===== src/rtl/uart_transmitter.sv =====
// uart_transmitter: 8N1 serial transmitter with an internal baud divider.
// Build option: define UART_TX_PARITY_EN to append an even-parity bit (8E1).
module uart_transmitter #(
  parameter int CLKS_PER_BIT = 10416
) (
  input  logic       sysclk,
  input  logic       reset,
  input  logic       tx_start,
  input  logic [7:0] tx_data,
  output logic       UART_TX,
  output logic       tx_busy,
  output logic       tx_done
);

  localparam int              DIV_W    = (CLKS_PER_BIT > 1) ? $clog2(CLKS_PER_BIT) : 1;
  localparam logic [DIV_W-1:0] DIV_LAST = DIV_W'(CLKS_PER_BIT - 1);

  typedef enum logic [2:0] {
    S_IDLE   = 3'd0,
    S_START  = 3'd1,
    S_DATA   = 3'd2,
`ifdef UART_TX_PARITY_EN
    S_PARITY = 3'd3,
`endif
    S_STOP   = 3'd4
  } state_t;

  state_t           state_q, state_d;
  logic [DIV_W-1:0] div_q, div_d;
  logic [2:0]       bit_q, bit_d;
  logic [7:0]       shift_q, shift_d;
  logic             tx_q, tx_d;
  logic             busy_q, busy_d;
  logic             done_q, done_d;
  logic             bit_end;
`ifdef UART_TX_PARITY_EN
  logic             par_q, par_d;
`endif

  assign bit_end = (div_q == DIV_LAST);

  always_comb begin
    state_d = state_q;
    div_d   = div_q;
    bit_d   = bit_q;
    shift_d = shift_q;
`ifdef UART_TX_PARITY_EN
    par_d   = par_q;
`endif

    // Divider free-runs in every non-idle state and restarts on each state entry.
    if (state_q != S_IDLE) begin
      div_d = bit_end ? '0 : div_q + DIV_W'(1);
    end

    case (state_q)
      S_IDLE: begin
        if (tx_start) begin
          state_d = S_START;
          div_d   = '0;
          bit_d   = 3'd0;
          shift_d = tx_data;
`ifdef UART_TX_PARITY_EN
          par_d   = ^tx_data;
`endif
        end
      end
      S_START: begin
        if (bit_end) state_d = S_DATA;
      end
      S_DATA: begin
        if (bit_end) begin
          shift_d = {1'b0, shift_q[7:1]};
          bit_d   = bit_q + 3'd1;
          if (bit_q == 3'd7) begin
`ifdef UART_TX_PARITY_EN
            state_d = S_PARITY;
`else
            state_d = S_STOP;
`endif
          end
        end
      end
`ifdef UART_TX_PARITY_EN
      S_PARITY: begin
        if (bit_end) state_d = S_STOP;
      end
`endif
      S_STOP: begin
        if (bit_end) state_d = S_IDLE;
      end
      default: begin
        state_d = S_IDLE;
        div_d   = '0;
      end
    endcase

    // Line and status are registered from the next state so UART_TX never glitches.
    case (state_d)
      S_START: tx_d = 1'b0;
      S_DATA:  tx_d = shift_d[0];
`ifdef UART_TX_PARITY_EN
      S_PARITY: tx_d = par_d;
`endif
      default: tx_d = 1'b1;
    endcase
    busy_d = (state_d != S_IDLE);
    done_d = (state_q == S_STOP) && (state_d == S_IDLE);
  end

  always_ff @(posedge sysclk or negedge reset) begin
    if (!reset) begin
      state_q <= S_IDLE;
      div_q   <= '0;
      bit_q   <= 3'd0;
      shift_q <= 8'h00;
      tx_q    <= 1'b1;
      busy_q  <= 1'b0;
      done_q  <= 1'b0;
`ifdef UART_TX_PARITY_EN
      par_q   <= 1'b0;
`endif
    end else begin
      state_q <= state_d;
      div_q   <= div_d;
      bit_q   <= bit_d;
      shift_q <= shift_d;
      tx_q    <= tx_d;
      busy_q  <= busy_d;
      done_q  <= done_d;
`ifdef UART_TX_PARITY_EN
      par_q   <= par_d;
`endif
    end
  end

  assign UART_TX = tx_q;
  assign tx_busy = busy_q;
  assign tx_done = done_q;

endmodule


===== config.mk =====
export PLATFORM = ihp-sg13g2
export DESIGN_NAME = uart_transmitter
export DESIGN_NICKNAME = d
export VERILOG_FILES = /design/src/rtl/uart_transmitter.sv
export SDC_FILE = /design/constraint.sdc
export NUM_CORES = 1
export LEC_CHECK = 0
export BUFFER_PORTS_ARGS = -buffer_cell sg13g2_buf_2
export CORE_ASPECT_RATIO = 0.8
export CORE_MARGIN = 20
export CORE_UTILIZATION = 43
export CTS_CLUSTER_SIZE = 8
export DETAILED_ROUTE_END_ITERATION = 8
export PLACE_DENSITY = 0.6
export SYNTH_ARGS = -nofsm -noshare
export SYNTH_HDL_FRONTEND = slang
export SYNTH_SLANG_ARGS = --single-unit

===== constraint.sdc =====
create_clock -name sysclk -period 1.2 [get_ports sysclk]
set_clock_uncertainty 0.1 [all_clocks]
set_input_delay 0.12 -clock sysclk [delete_from_list [all_inputs] [get_ports sysclk]]
set_output_delay 0.12 -clock sysclk [all_outputs]
set_load 0.02 [all_outputs]

===== ihp-sg13g2_excerpts/config.mk =====
# Some lines of ihp-sg13g2/config.mk
# A value set with ?= is a default, which the design's own settings replace.
export DONT_USE_CELLS += \
sg13g2_lgcp_1 \
sg13g2_sighold \
sg13g2_slgcp_1 \
sg13g2_dfrbp_2
export IO_PLACER_V ?= Metal2
export IO_PLACER_H ?= Metal3
export MIN_ROUTING_LAYER    ?= Metal2
export MAX_ROUTING_LAYER    ?= Metal5

===== ihp-sg13g2_excerpts/tech.lef =====
# Some lines of ihp-sg13g2/lef/sg13g2_tech.lef
LAYER Metal1
  TYPE ROUTING ;
  DIRECTION HORIZONTAL ;
  PITCH 0.42 ;
  WIDTH 0.16 ;
END Metal1
LAYER Metal2
  TYPE ROUTING ;
  DIRECTION VERTICAL ;
  PITCH 0.48 ;
  WIDTH 0.20 ;
END Metal2
LAYER Metal3
  TYPE ROUTING ;
  DIRECTION HORIZONTAL ;
  PITCH 0.42 ;
  WIDTH 0.20 ;
END Metal3
LAYER Metal4
  TYPE ROUTING ;
  DIRECTION VERTICAL ;
  PITCH 0.48 ;
  WIDTH 0.20 ;
END Metal4
LAYER Metal5
  TYPE ROUTING ;
  DIRECTION HORIZONTAL ;
  PITCH 0.42 ;
  WIDTH 0.20 ;
END Metal5
# Some lines of ihp-sg13g2/lef/sg13g2_stdcell.lef
SITE CoreSite
  CLASS CORE ;
  SIZE 0.48 BY 3.78 ;
END CoreSite

===== ihp-sg13g2_excerpts/setRC.tcl =====
# Some lines of ihp-sg13g2/setRC.tcl
# Resistance in kohm and capacitance in pF, per um of wire. Final timing uses extracted values instead.
set_layer_rc -layer Metal2 -resistance 2.53519E-03 -capacitance 1.69121E-04
set_layer_rc -layer Metal3 -resistance 1.54329E-03 -capacitance 1.82832E-04
set_layer_rc -layer Metal4 -resistance 6.31424E-04 -capacitance 1.66454E-04
set_layer_rc -layer Metal5 -resistance 6.84051E-04 -capacitance 8.57431E-05
set_wire_rc -signal -resistance 2.07259E-03 -capacitance 1.73072E-04
set_wire_rc -clock -resistance 2.48603E-03 -capacitance 1.44812E-04

===== ihp-sg13g2_excerpts/cells.lib =====
/* An excerpt, not the whole library; the values are those that the flow read. It holds, for a
   selection of cell families, the type with the most instances after synthesis of run 1. Some cells
   of the worst setup path after synthesis of run 1 are included. Delay tables are given for some
   arcs of that path, cut to the rows and columns near its slews and loads. Where several tables fit
   an arc's edges, the slowest sets its delay; tables that set no delay on this path are left out.
   Other cells, attributes and tables are omitted. */
/* ihp-sg13g2/lib/sg13g2_stdcell_typ_1p20V_25C.lib */
library (sg13g2_stdcell_typ_1p20V_25C) {
  delay_model : table_lookup;
  capacitive_load_unit (1,pf);
  leakage_power_unit : "1pW";
  time_unit : "1ns";
  voltage_unit : "1V";
  nom_temperature : 25;
  nom_voltage : 1.2;
  operating_conditions (sg13g2_stdcell_typ_1p20V_25C) {
    process : 1;
    temperature : 25;
    voltage : 1.2;
  }
  lu_table_template (TIMING_DELAY_7x7ds1) {
    variable_1 : input_net_transition;
    variable_2 : total_output_net_capacitance;
  }
  cell (sg13g2_a21oi_1) {
    area : 9.072;
    cell_leakage_power : 114.477;
    pin (Y) {
      direction : "output";
      function : "!((A1*A2)+B1)";
      max_capacitance : 0.3;
    }
    pin (A1) {
      direction : "input";
      capacitance : 0.00301392;
    }
    pin (A2) {
      direction : "input";
      capacitance : 0.00304949;
    }
    pin (B1) {
      direction : "input";
      capacitance : 0.00287829;
    }
  }
  cell (sg13g2_a21oi_2) {
    area : 14.5152;
    pin (Y) {
      direction : "output";
      function : "!((A1*A2)+B1)";
      max_capacitance : 0.6;
      timing () {
        related_pin : "B1";
        timing_sense : negative_unate;
        timing_type : combinational;
        when : "(A1 * !A2)";
        cell_rise (TIMING_DELAY_7x7ds1) {
          index_1 ("0.0186, 0.0966");
          index_2 ("0.001, 0.0468, 0.078");
          values ( \
            "0.0401992, 0.177198, 0.267732", \
            "0.0660543, 0.212434, 0.303201" \
          );
        }
      }
    }
    pin (A1) {
      direction : "input";
      capacitance : 0.00581304;
    }
    pin (A2) {
      direction : "input";
      capacitance : 0.00608028;
    }
    pin (B1) {
      direction : "input";
      capacitance : 0.00564011;
    }
  }
  cell (sg13g2_buf_8) {
    area : 23.5872;
    pin (X) {
      direction : "output";
      function : "A";
      max_capacitance : 2.4;
      timing () {
        related_pin : "A";
        timing_sense : positive_unate;
        timing_type : combinational;
        cell_rise (TIMING_DELAY_7x7ds1) {
          index_1 ("0.174, 0.3294");
          index_2 ("0.001, 0.1872, 0.312");
          values ( \
            "0.118276, 0.194256, 0.23788", \
            "0.153844, 0.234287, 0.277558" \
          );
        }
      }
    }
    pin (A) {
      direction : "input";
      capacitance : 0.00856578;
    }
  }
  cell (sg13g2_dfrbpq_1) {
    area : 48.9888;
    cell_leakage_power : 510.516;
    pin (Q) {
      direction : "output";
      function : "IQ";
      max_capacitance : 0.3;
      timing () {
        related_pin : "CLK";
        timing_sense : non_unate;
        timing_type : rising_edge;
        cell_rise (TIMING_DELAY_7x7ds1) {
          index_1 ("0.0186, 0.0966");
          index_2 ("0.001, 0.0234, 0.039");
          values ( \
            "0.156312, 0.221556, 0.264872", \
            "0.193883, 0.259702, 0.303134" \
          );
        }
      }
    }
    pin (CLK) {
      direction : "input";
      capacitance : 0.00276968;
    }
    pin (D) {
      direction : "input";
      capacitance : 0.00141962;
    }
    pin (RESET_B) {
      direction : "input";
      capacitance : 0.00508666;
    }
    ff (IQ,IQN) {
      clear : "RESET_B'";
      clocked_on : "CLK";
      next_state : "D";
    }
  }
  cell (sg13g2_nand2_1) {
    area : 7.2576;
    cell_leakage_power : 81.2456;
    pin (Y) {
      direction : "output";
      function : "!(A*B)";
      max_capacitance : 0.3;
    }
    pin (A) {
      direction : "input";
      capacitance : 0.00288593;
    }
    pin (B) {
      direction : "input";
      capacitance : 0.00297812;
    }
  }
  cell (sg13g2_nand3_1) {
    area : 9.072;
    pin (Y) {
      direction : "output";
      function : "!(A*B*C)";
      max_capacitance : 0.3;
      timing () {
        related_pin : "A";
        timing_sense : negative_unate;
        timing_type : combinational;
        cell_fall (TIMING_DELAY_7x7ds1) {
          index_1 ("0.0966, 0.174");
          index_2 ("0.001, 0.0234");
          values ( \
            "0.0694206, 0.217081", \
            "0.0856332, 0.252329" \
          );
        }
      }
    }
    pin (A) {
      direction : "input";
      capacitance : 0.00287977;
    }
    pin (B) {
      direction : "input";
      capacitance : 0.00300949;
    }
    pin (C) {
      direction : "input";
      capacitance : 0.00297917;
    }
  }
  cell (sg13g2_nand4_1) {
    area : 10.8864;
    pin (Y) {
      direction : "output";
      function : "!(A*B*C*D)";
      max_capacitance : 0.3;
      timing () {
        related_pin : "B";
        timing_sense : negative_unate;
        timing_type : combinational;
        cell_fall (TIMING_DELAY_7x7ds1) {
          index_1 ("0.0186, 0.0966");
          index_2 ("0.001, 0.0234");
          values ( \
            "0.0712232, 0.249198", \
            "0.0971045, 0.281225" \
          );
        }
      }
    }
    pin (A) {
      direction : "input";
      capacitance : 0.00287103;
    }
    pin (B) {
      direction : "input";
      capacitance : 0.00301034;
    }
    pin (C) {
      direction : "input";
      capacitance : 0.00302907;
    }
    pin (D) {
      direction : "input";
      capacitance : 0.00299934;
    }
  }
  cell (sg13g2_nor4_2) {
    area : 21.7728;
    pin (Y) {
      direction : "output";
      function : "!(A+B+C+D)";
      max_capacitance : 0.6;
      timing () {
        related_pin : "C";
        timing_sense : negative_unate;
        timing_type : combinational;
        cell_rise (TIMING_DELAY_7x7ds1) {
          index_1 ("0.0966, 0.174, 0.3294, 0.6408");
          index_2 ("0.001, 0.0468");
          values ( \
            "0.115165, 0.392629", \
            "0.13108, 0.416917", \
            "0.153907, 0.466131", \
            "0.184139, 0.555214" \
          );
        }
      }
    }
    pin (A) {
      direction : "input";
      capacitance : 0.00575888;
    }
    pin (B) {
      direction : "input";
      capacitance : 0.00571716;
    }
    pin (C) {
      direction : "input";
      capacitance : 0.00567206;
    }
    pin (D) {
      direction : "input";
      capacitance : 0.00553397;
    }
  }
  cell (sg13g2_o21ai_1) {
    area : 9.072;
    cell_leakage_power : 126.64;
    pin (Y) {
      direction : "output";
      function : "!((A1+A2)*B1)";
      max_capacitance : 0.3;
    }
    pin (A1) {
      direction : "input";
      capacitance : 0.00337155;
    }
    pin (A2) {
      direction : "input";
      capacitance : 0.0033406;
    }
    pin (B1) {
      direction : "input";
      capacitance : 0.00320963;
    }
  }
  cell (sg13g2_xor2_1) {
    area : 14.5152;
    pin (X) {
      direction : "output";
      function : "(A^B)";
      max_capacitance : 0.3;
      timing () {
        related_pin : "B";
        timing_sense : positive_unate;
        timing_type : combinational;
        when : "!A";
        cell_fall (TIMING_DELAY_7x7ds1) {
          index_1 ("0.0966, 0.174");
          index_2 ("0.001, 0.0234");
          values ( \
            "0.112178, 0.174534", \
            "0.133433, 0.197358" \
          );
        }
      }
    }
    pin (A) {
      direction : "input";
      capacitance : 0.00574527;
    }
    pin (B) {
      direction : "input";
      capacitance : 0.00513561;
    }
  }
}

* The excerpt's cells in the synthesized netlist of run 1
** Cells by type
- dfrbpq_1 :: number 31, total area 1518.7 um^2
- o21ai_1 :: number 31, total area 281.2 um^2
- nand2_1 :: number 22, total area 159.7 um^2
- nand3_1 :: number 18, total area 163.3 um^2
- a21oi_1 :: number 16, total area 145.2 um^2
- xor2_1 :: number 5, total area 72.6 um^2
- nor4_2 :: number 3, total area 65.3 um^2
- nand4_1 :: number 3, total area 32.7 um^2
- buf_8 :: number 1, total area 23.6 um^2
- a21oi_2 :: number 1, total area 14.5 um^2
- other types (20) :: number 78, total area 751.2 um^2
- total :: number 209, total area 3227.8 um^2

* Slew, load and delay along the worst setup path after synthesis of run 1
Ideal clock, no wire load.
** Start of the path
- Path kind :: reg2reg
- Launch clock arrival :: 0.0000 ns
** Arc by arc
- dfrbpq_1 :: timing arc CLK to Q, edges rise to rise, slew at the input 0.0000 ns, output load 0.0240 pF, cell delay 0.2140 ns, arrival at the output 0.2140 ns
- nand3_1 :: timing arc A to Y, edges rise to fall, slew at the input 0.1054 ns, output load 0.0191 pF, cell delay 0.1922 ns, arrival at the output 0.4062 ns
- nor4_2 :: timing arc C to Y, edges fall to rise, slew at the input 0.1831 ns, output load 0.0148 pF, cell delay 0.2187 ns, arrival at the output 0.6249 ns
- buf_8 :: timing arc A to X, edges rise to rise, slew at the input 0.1964 ns, output load 0.0328 pF, cell delay 0.1365 ns, arrival at the output 0.7614 ns
- nand4_1 :: timing arc B to Y, edges rise to fall, slew at the input 0.0377 ns, output load 0.0050 pF, cell delay 0.1100 ns, arrival at the output 0.8714 ns
- xor2_1 :: timing arc B to X, edges fall to fall, slew at the input 0.0992 ns, output load 0.0055 pF, cell delay 0.1254 ns, arrival at the output 0.9968 ns
- a21oi_2 :: timing arc B1 to Y, edges fall to rise, slew at the input 0.0656 ns, output load 0.0014 pF, cell delay 0.0571 ns, arrival at the output 1.0539 ns
** End of the path
- Data arrival time :: 1.0539 ns
- Data required time :: 0.9772 ns
- Path slack :: -0.0766 ns

==> impl_table.tex, run 1 <==
\begin{tabular}{lr}
\hline
Metric & Value \\
\hline
\multicolumn{2}{l}{\textbf{Route}} \\
DRC violations left & 0 \\
Drt total wl & roughly 6500 µm \\
Antenna Nets Post-Route & 0 \\
First-iteration detailed-routing DRC count & $\sim$130 \\
Detail-routed via count per cell & 5.95 \\
Routed wire length per instance & $\sim$22 µm \\
Vias after detailed routing & roughly 1700 \\
Pre-Repair DR Iteration Count & 4 \\
\multicolumn{2}{l}{\textbf{Placed design}} \\
HPWL after DPL & between 4000 and 5000 µm \\
Routability congestion estimate & approximately 0.48 \\
Placement Cell Area & between 3000 and 4000 µm² \\
Number of port buffers & 13 \\
\multicolumn{2}{l}{\textbf{Floorplan}} \\
Die area & 16100 µm² \\
Area of the placeable core & between 6000 and 7000 µm² \\
Row Count & 19 \\
Die Width & approximately 140 µm \\
Floorplan die height & approximately 120 µm \\
\# IOs & 14 \\
Initial standard-cell utilization of the core & a little under half \\
Count of inserted tapcells & 0 \\
\multicolumn{2}{l}{\textbf{Yosys}} \\
Total standard cell area after synthesis & 3230 µm² \\
Mean instance size in the synthesized netlist & 15.4 µm² \\
Seq/Total Area, Yosys & roughly 47\% \\
Largest family of logic cells by synthesized area & simple AND/OR/NAND/NOR gates \\
Share of the synthesized area in the top cell type & 47.0\% \\
Synthesized netlist net count & 220 \\
Fraction of the mapped netlist area in compound gates & roughly 19\% \\
YS warnings & 1 \\
XOR/XNOR Fraction of Synth Area & between 3 and 4\% \\
Synthesized flop and latch total & 31 \\
Mux contribution to synthesized area & 0\% \\
Most used flip-flop cell after synthesis & dfrbpq\_1 \\
Distinct cells, synth & 30 \\
Top cells by instance count after synthesis & dfrbpq\_1 (31), o21ai\_1 (31), nand2\_1 (22), nand3\_1 (18), a21oi\_1 (16) \\
Synth area leaders & dfrbpq\_1 (47\%), o21ai\_1 (8.7\%), nand3\_1 (5.1\%), nand2\_1 (4.9\%), a21oi\_1 (4.5\%) \\
Post-Syn Instances & 209 \\
Library cell occupying the most area in the post-synthesis netlist & dfrbpq\_1 \\
Simple logic cell fraction of the synthesized area & between 20 and 30\% \\
\multicolumn{2}{l}{\textbf{Timing}} \\
Fmax & $\sim$780 MHz \\
Post-route setup slack & -0.0898 ns \\
Number of endpoints with negative hold slack in the final report & 0 \\
Setup total negative slack & -0.391 ns \\
Pins over their fanout limit & 0 \\
Min Tclk post-route & between 1 and 1.5 ns \\
Final worst-path cycle share & 107\% \\
Headroom to the max-slew limit & approximately nine tenths \\
Worst hold slack after final layout & roughly 0.035 ns \\
Final count of negative-setup-slack endpoints & 15 \\
Unrepaired setup endpoints after global routing & true \\
Transition time at the pin with the least slew margin & slightly below 0.3 ns \\
Number of max-slew violations in the final report & 0 \\
\multicolumn{2}{l}{\textbf{Power and ir drop}} \\
PwrDens & 479 nW/µm² \\
Max rail drop VDD & around 5.5 mV \\
Post-route total power & 1.96 mW \\
Leak & 195 nW \\
\multicolumn{2}{l}{\textbf{Status}} \\
Violations in the final reports & negative setup slack \\
Outcome & finished with violations \\
\multicolumn{2}{l}{\textbf{Global routing}} \\
Initial antenna violation count & 0 \\
Maximum number of pins on one net before global-route repair & 9 \\
Sum of overflow across all layers after global routing & 0 \\
Wire length of the first global-routing pass & around 10000 µm \\
Global-route usage over all layers & 5.74\% \\
Vias in the first global route & 1693 \\
\multicolumn{2}{l}{\textbf{Cells and area}} \\
Area Overhead vs Synth & 27.0\% \\
Final instance area & $\sim$4000 µm² \\
Antenna diode instance count & 0 \\
Post-layout net count & 298 \\
Share of final-layout standard cells stronger than drive strength 1 & between 20\% and 30\% \\
Count of fill cells added during filler insertion & around 400 \\
\multicolumn{2}{l}{\textbf{Clocking}} \\
Clock network latency to the later pin of the worst-skew pair & around 0.23 ns \\
CTS tree & done \\
Clock Root Buffer & buf\_4 \\
Clock Pin Slew Worst Setup and Hold Paths & approximately 0.040 ns \\
\# clock sinks & 31 \\
Number of clock buffers inserted by TritonCTS & 9 \\
Max Root-Sink Buffers & 2 \\
CTS HTree Levels & 3 \\
\multicolumn{2}{l}{\textbf{Critical path}} \\
Critical Path Sink Type & flip-flop \\
Worst Path Required & around 1.2 ns \\
Data arrival, critical path & approximately 1.3 ns \\
Path depth of the worst reg2reg path & 7 \\
Worst setup path category & reg -> reg \\
Worst Setup Start Kind & flip-flop \\
Maximum fanout count along the critical path & 4 \\
\multicolumn{2}{l}{\textbf{Job}} \\
Number of max-cap violations & 0 \\
\multicolumn{2}{l}{\textbf{Min path}} \\
Worst min-delay path category & in -> reg \\
Hold Crit Depth & 4 \\
\hline
\end{tabular}
report_power, final:
part	total [mW]	internal, mW	switching (mW)
logic	0.0340	0.0135	0.0205
registers	1.33	1.33	0
clock network	0.600	0.332	0.267
critical path: stages (launching register included):
cell      delay, ns
dfrbpq_2       0.18
nand3_1        0.10
buf_4          0.11
buf_1          0.07
or4_2          0.23
o21ai_1        0.10
nand3_1        0.12
a221oi_1       0.14
final timing paths:
path	startpoint	to	slack, ns
worst max-delay path	div_q[1]	UART_TX	-0.09
worst min-delay path	tx_data[2]	shift_q[2]	0.03
min in group asynchronous	reset	div_q[9]	0.04
worst max register to register	div_q[1]	UART_TX	-0.09
worst min register to register	shift_q[7]	shift_q[7]	0.21
max in group asynchronous	reset	shift_q[7]	0.65
timing repair:
action	4_1_cts	5_1_grt
setup buffers	11	6
resized for setup	11	25
hold endpoints to repair	1	0
pin swaps	10	22
endpoints found under the setup margin	17	30
hold buffers	1	0
sequential cells by signal (all words and copies together), names as in the netlist:
name     cells
div_q       14
tx_done      1
UART_TX      1
tx_busy      1
state_q      3
shift_q      8
bit_q        3
cells in the final DEF, fill, tap and decap left out, types with 2 or more instances in the layout:
cell / netlist / final
a21oi_1: 16 / 8
nor2_2: 0 / 6
nor2b_1: 4 / 4
a21o_1: 11 / 11
buf_4: 3 / 11
nand3_1: 18 / 18
and2_1: 5 / 4
nand4_1: 3 / 3
a221oi_1: 3 / 3
nor2_1: 13 / 7
o21ai_1: 31 / 31
inv_1: 13 / 14
buf_8: 1 / 5
dfrbpq_2: 0 / 5
nor4_2: 3 / 3
buf_1: 4 / 50
nor3_2: 2 / 3
nand2_1: 22 / 20
buf_2: 1 / 24
nor3_1: 4 / 3
xnor2_1: 2 / 2
a21oi_2: 1 / 9
nand2_2: 1 / 3
xor2_1: 5 / 5
nand2b_1: 4 / 3
dfrbpq_1: 31 / 26
or2_1: 3 / 3
metal layers:
| metal | share of wire (%) | global-route usage [%] | wire length [µm] | vias to the layer above |
|---|---|---|---|---|
| Metal4 | 3.4 | 0.0878 | 223 | 0 |
| Metal2 | 52 | 14.6 | 3400 | 789 |
| Metal3 | 44 | 9.06 | 2880 | 34 |
| Metal5 | 0 | 0 | 0 | - |
| Metal1 | - | - | - | 914 |
area by class of cell:
class,count,area [µm²],share of cell area (%)
clock buffers,15,174,4.25
multi-input cells,156,1620,39.5
flip-flops and latches,31,1530,37.3
clock inverters,1,5.44,0.133
inverters,13,70.8,1.73
repair buffers,76,700,17.1
through the flow:
stage,utilization [%],cells,setup slack (ns)
final,59.2,292,-0.0898
after CTS,57.0,288,-0.0495
after floorplan,-,209,-0.0554
after global routing,59.2,292,-0.167
after detailed placement,52.4,260,-0.0727
after global placement,52.4,260,-0.0194
cells by family after synthesis:
logic type             after synthesis
XOR/XNOR                             7
buffers and inverters               22
AND/OR/NAND/NOR                     87
flip-flops                          31
AO/OA/AOI/OAI                       62
Power figures use the tool's default switching activity.
==> run 2, diff against run 1 <==
--- a/config.mk
+++ b/config.mk
@@ -5,13 +5,14 @@
 export SDC_FILE = /design/constraint.sdc
 export NUM_CORES = 1
 export LEC_CHECK = 0
-export BUFFER_PORTS_ARGS = -buffer_cell sg13g2_buf_2
+export BUFFER_PORTS_ARGS = -buffer_cell sg13g2_buf_1
 export CORE_ASPECT_RATIO = 0.8
-export CORE_MARGIN = 20
+export CORE_MARGIN = 24
 export CORE_UTILIZATION = 43
 export CTS_CLUSTER_SIZE = 8
 export DETAILED_ROUTE_END_ITERATION = 8
 export PLACE_DENSITY = 0.6
+export SETUP_SLACK_MARGIN = 0.3
 export SYNTH_ARGS = -nofsm -noshare
 export SYNTH_HDL_FRONTEND = slang
 export SYNTH_SLANG_ARGS = --single-unit
==> run 2 against run 1 <==
The flow still finishes with violations (negative setup slack). Final cell count up 3.4%. Routed wire length up 1.1%. Design area up 2.1%. Sequential share of layout area down 0.76 points. Maximum frequency up 0.22%. First-iteration DRC count down 5.6%. Core utilization up 1.2 points. Clock power down 1%. Non-clock buffer count up 10. Combinational power up 7.4%. Total power down 0.18%. Largest cell class unchanged.
==> impl_table.tex, run 2 (synthesis results as in run 1) <==
\begin{tabular}{lr}
\hline
Metric & Value \\
\hline
\multicolumn{2}{l}{\textbf{Status}} \\
Outcome & finished with violations \\
Violations in the final reports & negative setup slack \\
\multicolumn{2}{l}{\textbf{Timing}} \\
Setup total negative slack & -0.609 ns \\
Unrepaired setup endpoints after global routing & true \\
Pins over their fanout limit & 0 \\
Transition time at the pin with the least slew margin & 0.308 ns \\
Number of max-slew violations in the final report & 0 \\
Final count of negative-setup-slack endpoints & 14 \\
Final worst-path cycle share & 107\% \\
Fmax & between 700 and 800 MHz \\
Headroom to the max-slew limit & 87.7\% \\
Post-route setup slack & -0.0870 ns \\
Min Tclk post-route & between 1 and 1.5 ns \\
Number of endpoints with negative hold slack in the final report & 0 \\
\multicolumn{2}{l}{\textbf{Global routing}} \\
Global-route usage over all layers & 5.22\% \\
Sum of overflow across all layers after global routing & 0 \\
Vias in the first global route & about 1800 \\
Maximum number of pins on one net before global-route repair & 9 \\
Wire length of the first global-routing pass & roughly 11000 µm \\
Initial antenna violation count & 0 \\
\multicolumn{2}{l}{\textbf{Route}} \\
DRC violations left & 0 \\
Top layer used by detailed routing & Metal4 \\
First-iteration detailed-routing DRC count & $\sim$120 \\
Routed wire length per instance & between 20 and 25 µm \\
Antenna Nets Post-Route & 0 \\
Drt total wl & between 6000 and 7000 µm \\
Wire length on Metal2 & around 3500 µm \\
Amount of wire on Metal3 after detailed routing & 2850 µm \\
Detail-routed via count per cell & slightly below 6 \\
Vias after detailed routing & between 1500 and 2000 \\
Metal4 WL & about 210 µm \\
Pre-Repair DR Iteration Count & 4 \\
\multicolumn{2}{l}{\textbf{Cells and area}} \\
Largest registers in the final layout & div\_q x14, shift\_q x8 \\
Share of final-layout standard cells stronger than drive strength 1 & $\sim$23\% \\
Leading cell types in the layout, fill and taps excluded & buf\_1 (67), o21ai\_1 (31), dfrbpq\_1 (26), nand3\_1 (18), nand2\_1 (17) \\
Antenna diode instance count & 0 \\
Largest register FFs & 14 \\
Most frequent standard cell in the layout excluding fill and tap cells & buf\_1 \\
Final instance area & 4180 µm² \\
Top register by number of flip-flops & div\_q \\
Post-layout net count & 308 \\
Utilization of the core after routing & 60.4\% \\
Area Overhead vs Synth & 29.6\% \\
\multicolumn{2}{l}{\textbf{Job}} \\
Number of max-cap violations & 0 \\
\multicolumn{2}{l}{\textbf{Power and ir drop}} \\
Max rail drop VDD & between 3 and 4 mV \\
Leak & slightly below 200 nW \\
PwrDens & approximately 470 nW/µm² \\
\multicolumn{2}{l}{\textbf{Floorplan}} \\
Count of inserted tapcells & 0 \\
Initial standard-cell utilization of the core & around 47\% \\
Die area & 18200 µm² \\
Area of the placeable core & 6930 µm² \\
Die Width & approximately 140 µm \\
\# IOs & 14 \\
Row Count & 19 \\
Floorplan die height & roughly 130 µm \\
\multicolumn{2}{l}{\textbf{Clocking}} \\
Clock Root Buffer & buf\_4 \\
\# clock sinks & 31 \\
Clock Pin Slew Worst Setup and Hold Paths & 0.04 ns \\
CTS HTree Levels & 3 \\
Clock network latency to the later pin of the worst-skew pair & roughly 0.23 ns \\
Number of clock buffers inserted by TritonCTS & 9 \\
Max Root-Sink Buffers & 2 \\
CTS tree & done \\
\multicolumn{2}{l}{\textbf{Placed design}} \\
Routability congestion estimate & about 0.47 \\
Placement Cell Area & roughly 3700 µm² \\
Number of port buffers & 13 \\
HPWL after DPL & 4900 µm \\
Pre-CTS setup slack & -0.0882 ns \\
\multicolumn{2}{l}{\textbf{Critical path}} \\
Data arrival, critical path & 1.28 ns \\
Maximum fanout count along the critical path & 4 \\
Worst Setup Start Kind & flip-flop \\
Worst setup path category & reg -> reg \\
Critical Path Sink Type & flip-flop \\
Worst Path Required & around 1.2 ns \\
\multicolumn{2}{l}{\textbf{Min path}} \\
Worst min-delay path category & in -> reg \\
\hline
\end{tabular}
-- run 2: cell count changes in the layout (fill, tap and decap cells not counted), sizes merged --
cell / before / now
buf: 90 / 100
-- run 2: worst max-delay path, stage by stage (launching register included) --
cell	delay, ns
dfrbpq_2	0.19
nand3_1	0.09
buf_4	0.10
buf_1	0.08
or4_2	0.23
buf_1	0.09
o21ai_1	0.11
a21oi_1	0.09
o21ai_1	0.10
-- run 2: final timing paths --
path                            start         end  slack (ns)  cells past startpoint
setup / recovery             div_q[0]    bit_q[1]       -0.09                      8
hold / removal             tx_data[6]  shift_q[6]        0.03                      4
setup reg to reg             div_q[0]    bit_q[1]       -0.09                      8
hold reg to reg            shift_q[7]  shift_q[7]        0.20                      2
max in group asynchronous       reset    div_q[3]        0.59                      2
min in group asynchronous       reset    div_q[5]        0.13                      1
-- run 2: cell type report --
cell class	instances	area, µm²
repair buffers	86	780
multi-input cells	156	1630
clock inverters	1	5.44
flip-flops and latches	31	1530
fillers	394	2750
inverters	13	70.8
clock buffers	15	174
-- run 2: per-layer routing --
metal   GRT usage, %  up-vias
Metal5             0        -
Metal1             -      937
Metal4             0        0
Metal3          8.21       46
Metal2          13.3      775
-- run 2: metrics by stage --
| step | instances | hold slack (ns) | power, mW |
|---|---|---|---|
| 2_1_floorplan | 209 | 0.117 | 1.35 |
| 3_3_place_gp | 264 | 0.192 | 1.38 |
| 3_5_place_dp | 264 | 0.190 | 1.38 |
| 4_1_cts | 291 | 0.0166 | 1.97 |
| 5_1_grt | 302 | 0.0156 | 2.03 |
| 6_report | 302 | 0.0329 | 1.96 |
-- run 2: timing repair --
action / CTS / global route
pin swaps: 25 / 16
endpoints found under the setup margin: 31 / 31
endpoints found under the hold margin: 1 / 0
hold buffers: 1 / 0
setup buffers: 10 / 11
resized for setup: 23 / 10
-- run 2: power by group --
group | total [mW] | switching [mW] | internal [mW]
Combinational | 0.0365 | 0.0213 | 0.0152
Sequential | 1.33 | 0 | 1.33
Clock | 0.593 | 0.261 | 0.332
